==> src/rtl/wb_arbiter_2m_if.sv <==
// Wishbone classic bus bundle shared by both masters and the slave side of the arbiter.
// Handshake: strobe is the valid of a transfer and stays high until ack (the ready/complete
// strobe) is seen for one cycle; cycle frames a locked sequence of such transfers.
interface wb_arbiter_2m_if #(
  parameter int ADDR_WIDTH = 16,
  parameter int DATA_WIDTH = 16
);
  logic [ADDR_WIDTH-1:0] address;
  logic [DATA_WIDTH-1:0] writedata;
  logic [DATA_WIDTH-1:0] readdata;
  logic                  write;
  logic                  strobe;
  logic                  cycle;
  logic                  ack;

  modport master (
    output address, writedata, write, strobe, cycle,
    input  readdata, ack
  );

  modport slave (
    input  address, writedata, write, strobe, cycle,
    output readdata, ack
  );
endinterface

==> src/rtl/wb_arbiter_2m.sv <==
// Two-master Wishbone arbiter: round-robin on ties, bus lock while cycle is held,
// and a per-transfer ack timeout that terminates a stuck strobe with zero read data.
module wb_arbiter_2m #(
  parameter int ADDR_WIDTH = 16,
  parameter int DATA_WIDTH = 16,
  parameter int TIMEOUT    = 255
) (
  input  logic                 clk,
  input  logic                 reset,
  wb_arbiter_2m_if.slave       m0,
  wb_arbiter_2m_if.slave       m1,
  wb_arbiter_2m_if.master      s,
  output logic                 timeout_err,
  output logic [1:0]           grant
);

  // State encoding doubles as the one-hot grant, so grant is the state register itself.
  typedef enum logic [1:0] {
    IDLE = 2'b00,
    OWN0 = 2'b01,
    OWN1 = 2'b10
  } state_t;

  localparam logic [7:0] TIMEOUT_LAST = 8'(TIMEOUT - 1);

  state_t                state_q, state_d;
  logic                  last_q, last_d;  // 0 = m0 served last, 1 = m1
  logic [7:0]            cnt_q, cnt_d;

  logic [ADDR_WIDTH-1:0] own_address;
  logic [DATA_WIDTH-1:0] own_writedata;
  logic                  own_write;
  logic                  own_strobe;
  logic                  own_cycle;
  logic                  timeout;

  always_ff @(posedge clk) begin
    if (reset) begin
      state_q <= IDLE;
      last_q  <= 1'b1;
      cnt_q   <= 8'd0;
    end else begin
      state_q <= state_d;
      last_q  <= last_d;
      cnt_q   <= cnt_d;
    end
  end

  always_comb begin
    state_d = state_q;
    last_d  = last_q;
    case (state_q)
      IDLE: begin
        if (m0.cycle && (!m1.cycle || last_q)) begin
          state_d = OWN0;
          last_d  = 1'b0;
        end else if (m1.cycle) begin
          state_d = OWN1;
          last_d  = 1'b1;
        end
      end
      OWN0:    if (!m0.cycle) state_d = IDLE;
      OWN1:    if (!m1.cycle) state_d = IDLE;
      default: state_d = IDLE;
    endcase
  end

  always_comb begin
    own_address   = '0;
    own_writedata = '0;
    own_write     = 1'b0;
    own_strobe    = 1'b0;
    own_cycle     = 1'b0;
    case (state_q)
      OWN0: begin
        own_address   = m0.address;
        own_writedata = m0.writedata;
        own_write     = m0.write;
        own_strobe    = m0.strobe;
        own_cycle     = m0.cycle;
      end
      OWN1: begin
        own_address   = m1.address;
        own_writedata = m1.writedata;
        own_write     = m1.write;
        own_strobe    = m1.strobe;
        own_cycle     = m1.cycle;
      end
      default: ;
    endcase
  end

  // cnt_q holds completed wait cycles, so the current cycle is wait number cnt_q+1;
  // a late s_ack in the terminal cycle wins over the timeout.
  assign timeout = own_strobe && !s.ack && (cnt_q == TIMEOUT_LAST);

  always_comb begin
    cnt_d = 8'd0;
    if (own_strobe && !s.ack && !timeout && (state_d == state_q))
      cnt_d = cnt_q + 8'd1;
  end

  assign s.address   = own_address;
  assign s.writedata = own_writedata;
  assign s.write     = own_write;
  assign s.strobe    = own_strobe && !timeout;
  assign s.cycle     = own_cycle;

  assign m0.ack      = (state_q == OWN0) && ((own_strobe && s.ack) || timeout);
  assign m1.ack      = (state_q == OWN1) && ((own_strobe && s.ack) || timeout);
  assign m0.readdata = ((state_q == OWN0) && !timeout) ? s.readdata : '0;
  assign m1.readdata = ((state_q == OWN1) && !timeout) ? s.readdata : '0;

  assign timeout_err = timeout;
  assign grant       = state_q;

endmodule

==> src/flat_wrapper.sv <==
// flat-port wrapper written by rule: the top's interface ports become plain ports
module wb_arbiter_2m_flat 
#(
  parameter int ADDR_WIDTH = 16,
  parameter int DATA_WIDTH = 16,
  parameter int TIMEOUT    = 255
)
  (clk, reset, timeout_err, grant, m0_address, m0_writedata, m0_write, m0_strobe, m0_cycle, m0_readdata, m0_ack, m1_address, m1_writedata, m1_write, m1_strobe, m1_cycle, m1_readdata, m1_ack, s_address, s_writedata, s_write, s_strobe, s_cycle, s_readdata, s_ack);
  wb_arbiter_2m_if #(.ADDR_WIDTH(ADDR_WIDTH), .DATA_WIDTH(DATA_WIDTH)) m0_i ();
  wb_arbiter_2m_if #(.ADDR_WIDTH(ADDR_WIDTH), .DATA_WIDTH(DATA_WIDTH)) m1_i ();
  wb_arbiter_2m_if #(.ADDR_WIDTH(ADDR_WIDTH), .DATA_WIDTH(DATA_WIDTH)) s_i ();
  input  logic clk;
  input  logic reset;
  output logic timeout_err;
  output logic [1:0] grant;
  input wire logic [$bits(m0_i.address)-1:0] m0_address;
  input wire logic [$bits(m0_i.writedata)-1:0] m0_writedata;
  input wire logic [$bits(m0_i.write)-1:0] m0_write;
  input wire logic [$bits(m0_i.strobe)-1:0] m0_strobe;
  input wire logic [$bits(m0_i.cycle)-1:0] m0_cycle;
  output wire logic [$bits(m0_i.readdata)-1:0] m0_readdata;
  output wire logic [$bits(m0_i.ack)-1:0] m0_ack;
  input wire logic [$bits(m1_i.address)-1:0] m1_address;
  input wire logic [$bits(m1_i.writedata)-1:0] m1_writedata;
  input wire logic [$bits(m1_i.write)-1:0] m1_write;
  input wire logic [$bits(m1_i.strobe)-1:0] m1_strobe;
  input wire logic [$bits(m1_i.cycle)-1:0] m1_cycle;
  output wire logic [$bits(m1_i.readdata)-1:0] m1_readdata;
  output wire logic [$bits(m1_i.ack)-1:0] m1_ack;
  output wire logic [$bits(s_i.address)-1:0] s_address;
  output wire logic [$bits(s_i.writedata)-1:0] s_writedata;
  output wire logic [$bits(s_i.write)-1:0] s_write;
  output wire logic [$bits(s_i.strobe)-1:0] s_strobe;
  output wire logic [$bits(s_i.cycle)-1:0] s_cycle;
  input wire logic [$bits(s_i.readdata)-1:0] s_readdata;
  input wire logic [$bits(s_i.ack)-1:0] s_ack;
  assign m0_i.address = m0_address;
  assign m0_i.writedata = m0_writedata;
  assign m0_i.write = m0_write;
  assign m0_i.strobe = m0_strobe;
  assign m0_i.cycle = m0_cycle;
  assign m0_readdata = m0_i.readdata;
  assign m0_ack = m0_i.ack;
  assign m1_i.address = m1_address;
  assign m1_i.writedata = m1_writedata;
  assign m1_i.write = m1_write;
  assign m1_i.strobe = m1_strobe;
  assign m1_i.cycle = m1_cycle;
  assign m1_readdata = m1_i.readdata;
  assign m1_ack = m1_i.ack;
  assign s_address = s_i.address;
  assign s_writedata = s_i.writedata;
  assign s_write = s_i.write;
  assign s_strobe = s_i.strobe;
  assign s_cycle = s_i.cycle;
  assign s_i.readdata = s_readdata;
  assign s_i.ack = s_ack;
  wb_arbiter_2m #(.ADDR_WIDTH(ADDR_WIDTH), .DATA_WIDTH(DATA_WIDTH), .TIMEOUT(TIMEOUT)) u_core (.clk(clk), .reset(reset), .m0(m0_i), .m1(m1_i), .s(s_i), .timeout_err(timeout_err), .grant(grant));
endmodule
==> config.mk <==
export PLATFORM = ihp-sg13g2
export DESIGN_NAME = wb_arbiter_2m_flat
export DESIGN_NICKNAME = d
export VERILOG_FILES = /design/src/rtl/wb_arbiter_2m_if.sv /design/src/rtl/wb_arbiter_2m.sv /design/src/flat_wrapper.sv
export SDC_FILE = /design/constraint.sdc
export NUM_CORES = 1
export LEC_CHECK = 0
export BUFFER_PORTS_ARGS = -buffer_cell sg13g2_buf_1
export CORE_MARGIN = 24
export CORE_UTILIZATION = 36
export DETAILED_ROUTE_END_ITERATION = 8
export GPL_ROUTABILITY_DRIVEN = 0
export HOLD_SLACK_MARGIN = 0.05
export PLACE_DENSITY = 0.8
export SLEW_MARGIN = 5
export SYNTH_ARGS = -nofsm -noshare
export SYNTH_HDL_FRONTEND = slang
export SYNTH_SLANG_ARGS = --single-unit
==> constraint.sdc <==
create_clock -name clk -period 1.4 [get_ports clk]
set_input_delay 0 -clock clk [delete_from_list [all_inputs] [get_ports clk]]
set_output_delay 0 -clock clk [all_outputs]
set_load 0.05 [all_outputs]
* Yosys cells after proc, flatten, opt, wreduce, memory -nomap -nowiden
Cells that the tools add are included.
** Storage, ports and cells
- Logic and storage cells :: 43
- Input port bits :: 89
- Output and inout port bits :: 72
- Memories :: 0
- Memory bits (writable) :: 0
- Register bits :: 11
- Latch bits :: 0
- Memory bits (read-only) :: 0
** Operators by class
- Div/mod/pow operators :: 0
- Reductions and logical operators :: 20
- $add $sub $neg :: 1
- Equality and inequality tests :: 4
- Shifts and indexed selects :: 0
- Bitwise gates (word level) :: 1
- Multiplexer cells :: 14
- $lt $le $gt $ge :: 0
- Multiply operators :: 0
** Operator list (count)
- $pmux W16 S2 :: 2
- $mux W16 :: 2
- $logic_and A1 B1 Y1 :: 11
- $add A8 B1 Y8 const B :: 1
- $eq A8 B8 Y1 const B :: 1
- $mux W2 :: 4
- $pmux W1 S2 :: 3
- $pmux W2 S3 :: 1
- $logic_not A1 Y1 :: 3
- $eq A2 B1 Y1 const B :: 1
- $eq A2 B2 Y1 :: 1
- $eq A2 B2 Y1 const B :: 1
- $logic_not A2 Y1 :: 1
- $logic_or A1 B1 Y1 :: 2
- $mux W1 :: 2
- $reduce_and A2 Y1 :: 1
- $reduce_bool A2 Y1 :: 1
- $reduce_or A2 Y1 :: 1
- $not A1 Y1 :: 1

* Longest topological paths before layout
- Depth in word-level cells :: 9
- Depth in mapped cells :: 6
- Gate-level depth less buffers :: 4

* Worst setup path after synthesis
Ideal clock, no wire load.
- Path type :: register to output
- Start point :: register u_core.cnt_q[1]
- End point :: output m0_readdata[10]
- Slack :: 0.191 ns
- Data arrival time :: 1.209 ns
- Data required time :: 1.400 ns
- Cell stages (with the launch flop) :: 6
- Buffers on the path :: 1
- Cells stage by stage :: dfrbpq_1 nand4_1 nor4_2 a21oi_2 buf_4 and2_1
** On the way
- Longest elaborated chain between the ends :: 5
** RTL lines
- from (decl) :: line wb_arbiter_2m.sv:28 : logic [7:0] cnt_q, cnt_d;
- from (signal assigned) :: line wb_arbiter_2m.sv:45 : cnt_q <= cnt_d;
- $eq A8 B8 Y1 :: line wb_arbiter_2m.sv:95 : assign timeout = own_strobe && !s.ack && (cnt_q == TIMEOUT_LAST);
- $logic_and A1 B1 Y1 :: line wb_arbiter_2m.sv:95
- $logic_not A1 Y1 :: line wb_arbiter_2m.sv:111 : assign m0.readdata = ((state_q == OWN0) && !timeout) ? s.readdata : '0;
- $logic_and A1 B1 Y1 :: line wb_arbiter_2m.sv:111
- $mux W16 :: line wb_arbiter_2m.sv:111
- to (decl) :: line flat_wrapper.sv:21 : output wire logic [$bits(m0_i.readdata)-1:0] m0_readdata;
Every way passes these cells.

* Worst setup path in the final report
- Start point :: register u_core.cnt_q[1]
- End point :: output m0_readdata[6]
Same word-level chain as after synthesis.

==> flow_metrics.py <==
metrics = {
    "status": {
        "status": "completed",
    },
    "logic_synthesis": {
        "synth.cell_area_mm2": 0.00207,
        "synthesis.yosys.warnings": 1,
        "synth_area_leaders": "dfrbpq_1 26%, a22oi_1 18%, and2_1 15%, inv_1 10%, nor3_1 4.4%",
        "synth_top_flop_cell": "dfrbpq_1",
        "yosys.area.top_type": "dfrbpq_1",
        "synth.avg_cell_area_um2": 11.3,
        "ys_seq_area_share_pct": 26.1,
        "yosys.cell_types.count": 23,
        "synth-seq-cells": 11,
        "post-synth-top-area-fraction_pct": 26.1,
        "number_of_instances_in_the_synthesized_netlist": 183,
    },
    "finish": {
        "final_net_count": 461,
        "antennaDiodeCount": 0,
        "ff_latch_area_um2": 539,
        "multi_input_comb_area_mm2": 0.00123,
        "synthToLayoutAreaGrowth_pct": 71.6,
        "layout-drive-gt1-share_pct": 13.7,
        "number_of_filler_cells_placed_in_the_layout": 326,
    },
    "cts": {
        "depth_of_the_cts_h_tree": 1,
        "cts-buffers-inserted": 3,
        "clock_tree_from_tritoncts": "built",
        "maximum_number_of_buffers_from_clock_root_to_sink": 2,
        "clk_transition_reported_paths_ns": 0.04,
        "cts.sink_count": 11,
        "clk-insertion-delay-late_ns": 0.17,
        "root_buffer": "buf_4",
    },
    "worst_setup_path": {
        "crit-reg2reg-launch": "u_core.grant[1]",
        "regToRegEndpoint": "u_core.cnt_q[4]",
        "timing.critical_path.from_type": "flip-flop",
        "path_common_cell": "buf_1",
        "critical_path_data_required_time_ns": 1.40,
        "cpPeakStageDelay_ns": 0.22,
        "crit_fanout": 5,
        "endpoint": "m0_readdata[6]",
        "critPathArrivalTime_ns": 1.31,
        "ff2ff_path_depth": 5,
        "setup.worst_path.end_class": "primary output",
        "timing.setup.critical_path_class": "reg -> out",
        "critical-path-slowest-cell": "dfrbpq_1",
        "sequence_of_cells_on_the_critical_path": "nand4_1, nor4_2, a21oi_2, buf_1, and2_1, buf_1",
        "reg2reg_slack_ns": 0.29,
        "startpoint": "u_core.cnt_q[1]",
    },
    "floorplanning": {
        "well_tap_count": 0,
        "die_x_um": 124,
        "starting_density_of_the_core_pct": 38.2,
        "floorplan.core_area_mm2": 0.00541,
        "design.die.area_mm2": 0.0153,
        "chipHeight_um": 124,
        "top_level_ports": 161,
        "placement_rows": 19,
    },
    "global_route": {
        "grt_overflow": 0,
        "antenna_found_initial": 0,
        "grt_max_degree": 9,
        "first_global_vias": 1847,
        "groute.usage.overall_pct": 8.30,
        "first_pass_grt_wire_length_um": 13900,
    },
    "routing": {
        "drc_errors": 0,
        "drt_iter0_markers": 81,
        "routed_wl_um": 9600,
        "vias_after_detailed_routing": 1778,
        "detail_route.wl_per_cell_um": 25.9,
        "dr.pass1.iters": 4,
        "antenna_left": 0,
        "vias_per_cell": 4.79,
    },
    "placed_design": {
        "portBuffers": 160,
        "post-dp-hpwl_um": 8720,
    },
    "power": {
        "vdd_drop_max_uv": 3270,
        "finalPower_uw": 1020,
        "total_power_per_unit_cell_area_mw_per_mm2": 289,
        "power_leakage_uw": 0.130,
    },
    "sta": {
        "fin_skew_ns": 0.00194,
        "actual_transition_at_the_worst_max_transition_pin_ns": 0.248,
        "fin_crit_sh_pct": 93.6,
        "totalNegativeSetupSlack_ns": 0,
        "grt_setup_unrepaired": "false",
        "max_freq_mhz": 763,
        "final_setup_violation_count": 0,
        "worst_slew_margin_rel_pct": 90.1,
        "finalCriticalPeriod_ns": 1.31,
        "max_fanout_violation_count": 0,
        "final-hold-violation-count": 0,
        "finalMaxSlewViolations": 0,
    },
    "hold_path": {
        "timing.hold.worst_path_depth": 3,
        "min_path_type": "in -> reg",
    },
    "run": {
        "cap_viol_max_count": 0,
    },
}
[power by group]
part	switching, uW	internal (uW)	total, uW
logic	304	137	441
clock network	68.8	80.9	150
registers	4.43	430	434
total	377	648	1020
[how the worst min path moves through the flow]
| stage | slack [ns] | endpoint | start |
|---|---|---|---|
| 2_1_floorplan | 0.06 | u_core.grant[0] | reset |
| 3_3_place_gp | 0.18 | u_core.grant[0] | reset |
| 3_5_place_dp | 0.18 | u_core.grant[0] | reset |
| 4_1_cts | 0.1 | u_core.grant[1] | m1_cycle |
| 5_1_grt | 0.12 | u_core.grant[1] | m0_cycle |
| 6_report | 0.11 | u_core.grant[1] | m0_cycle |
[cell usage in the layout, fill, tap and decap left out, drive strengths merged, types with 4 or more instances in the layout]
| master | instances |
|---|---|
| a21oi | 7 |
| a22oi | 35 |
| and2 | 34 |
| buf | 186 |
| dfrbpq | 11 |
| inv | 40 |
| nand3b | 4 |
| nor2 | 7 |
| nor2b | 4 |
| nor3 | 10 |
| tiehi | 11 |
[per-stage QoR]
stage	util (%)	std cells	area, um2	hold slack [ns]	setup slack, ns
after floorplan	-	193	2140	0.0587	0.191
after global placement	62.1	363	3360	0.177	0.208
after detailed placement	62.1	363	3360	0.184	0.157
after CTS	64.1	369	3470	0.0984	0.000596
after global routing	65.5	371	3550	0.120	0.00128
final	65.5	371	3550	0.108	0.0893
[sequential cells by signal, summed over array words and instances (netlist names)]
register and cells:
u_core.cnt_q 8, u_core.grant 2, u_core.last_q 1
[layout make-up]
class | instances | area share, %
timing repair buffer | 185 | 40.5
multi-input combinational | 121 | 34.7
sequential | 11 | 15.2
inverter | 39 | 5.99
tie | 11 | 2.25
clock buffer | 3 | 1.23
clock inverter | 1 | 0.154
[worst max-delay path: cells and delay by family, from the launching register on]
kind | cells | cell delay, ns
AND/OR/NAND/NOR | 3 | 0.47
buffers and inverters | 2 | 0.31
flip-flops | 1 | 0.22
AO/OA/AOI/OAI | 1 | 0.13
[cells by family after synthesis]
| logic type | share of synthesized area (%) |
|---|---|
| flops | 26.1 |
| xor+xnor | 2.81 |
| compound gates | 23.3 |
| buf+inv | 14.8 |
| simple gates | 32.6 |
| other cells | 0.351 |
[what timing repair did]
| action | in CTS | in global routing |
|---|---|---|
| hold buffers | 2 | 0 |
| setup endpoints to repair | 17 | 46 |
| resized for setup | 13 | 31 |
| endpoints found under the hold margin | 1 | 0 |
| gates cloned | 0 | 0 |
| setup buffers | 0 | 2 |
| pin swaps | 0 | 2 |
[routing by layer]
| metal | global-route usage (%) | share of wire [%] | wire (um) | up-vias |
|---|---|---|---|---|
| Metal5 | 0 | 0 | 0 | - |
| Metal4 | 0 | 0.94 | 90 | 0 |
| Metal3 | 12.8 | 44 | 4190 | 25 |
| Metal2 | 21.5 | 55 | 5320 | 770 |
| Metal1 | - | - | - | 983 |
[synthesized netlist by cell type, drive strengths merged, types with 4 or more instances]
master / count
buf: 11
dfrbpq: 11
a22oi: 35
nand3b: 4
nor3: 10
a21oi: 7
and2: 34
nor2: 7
inv: 39
nor2b: 4
No activity file was read; power rests on OpenSTA's default activity.
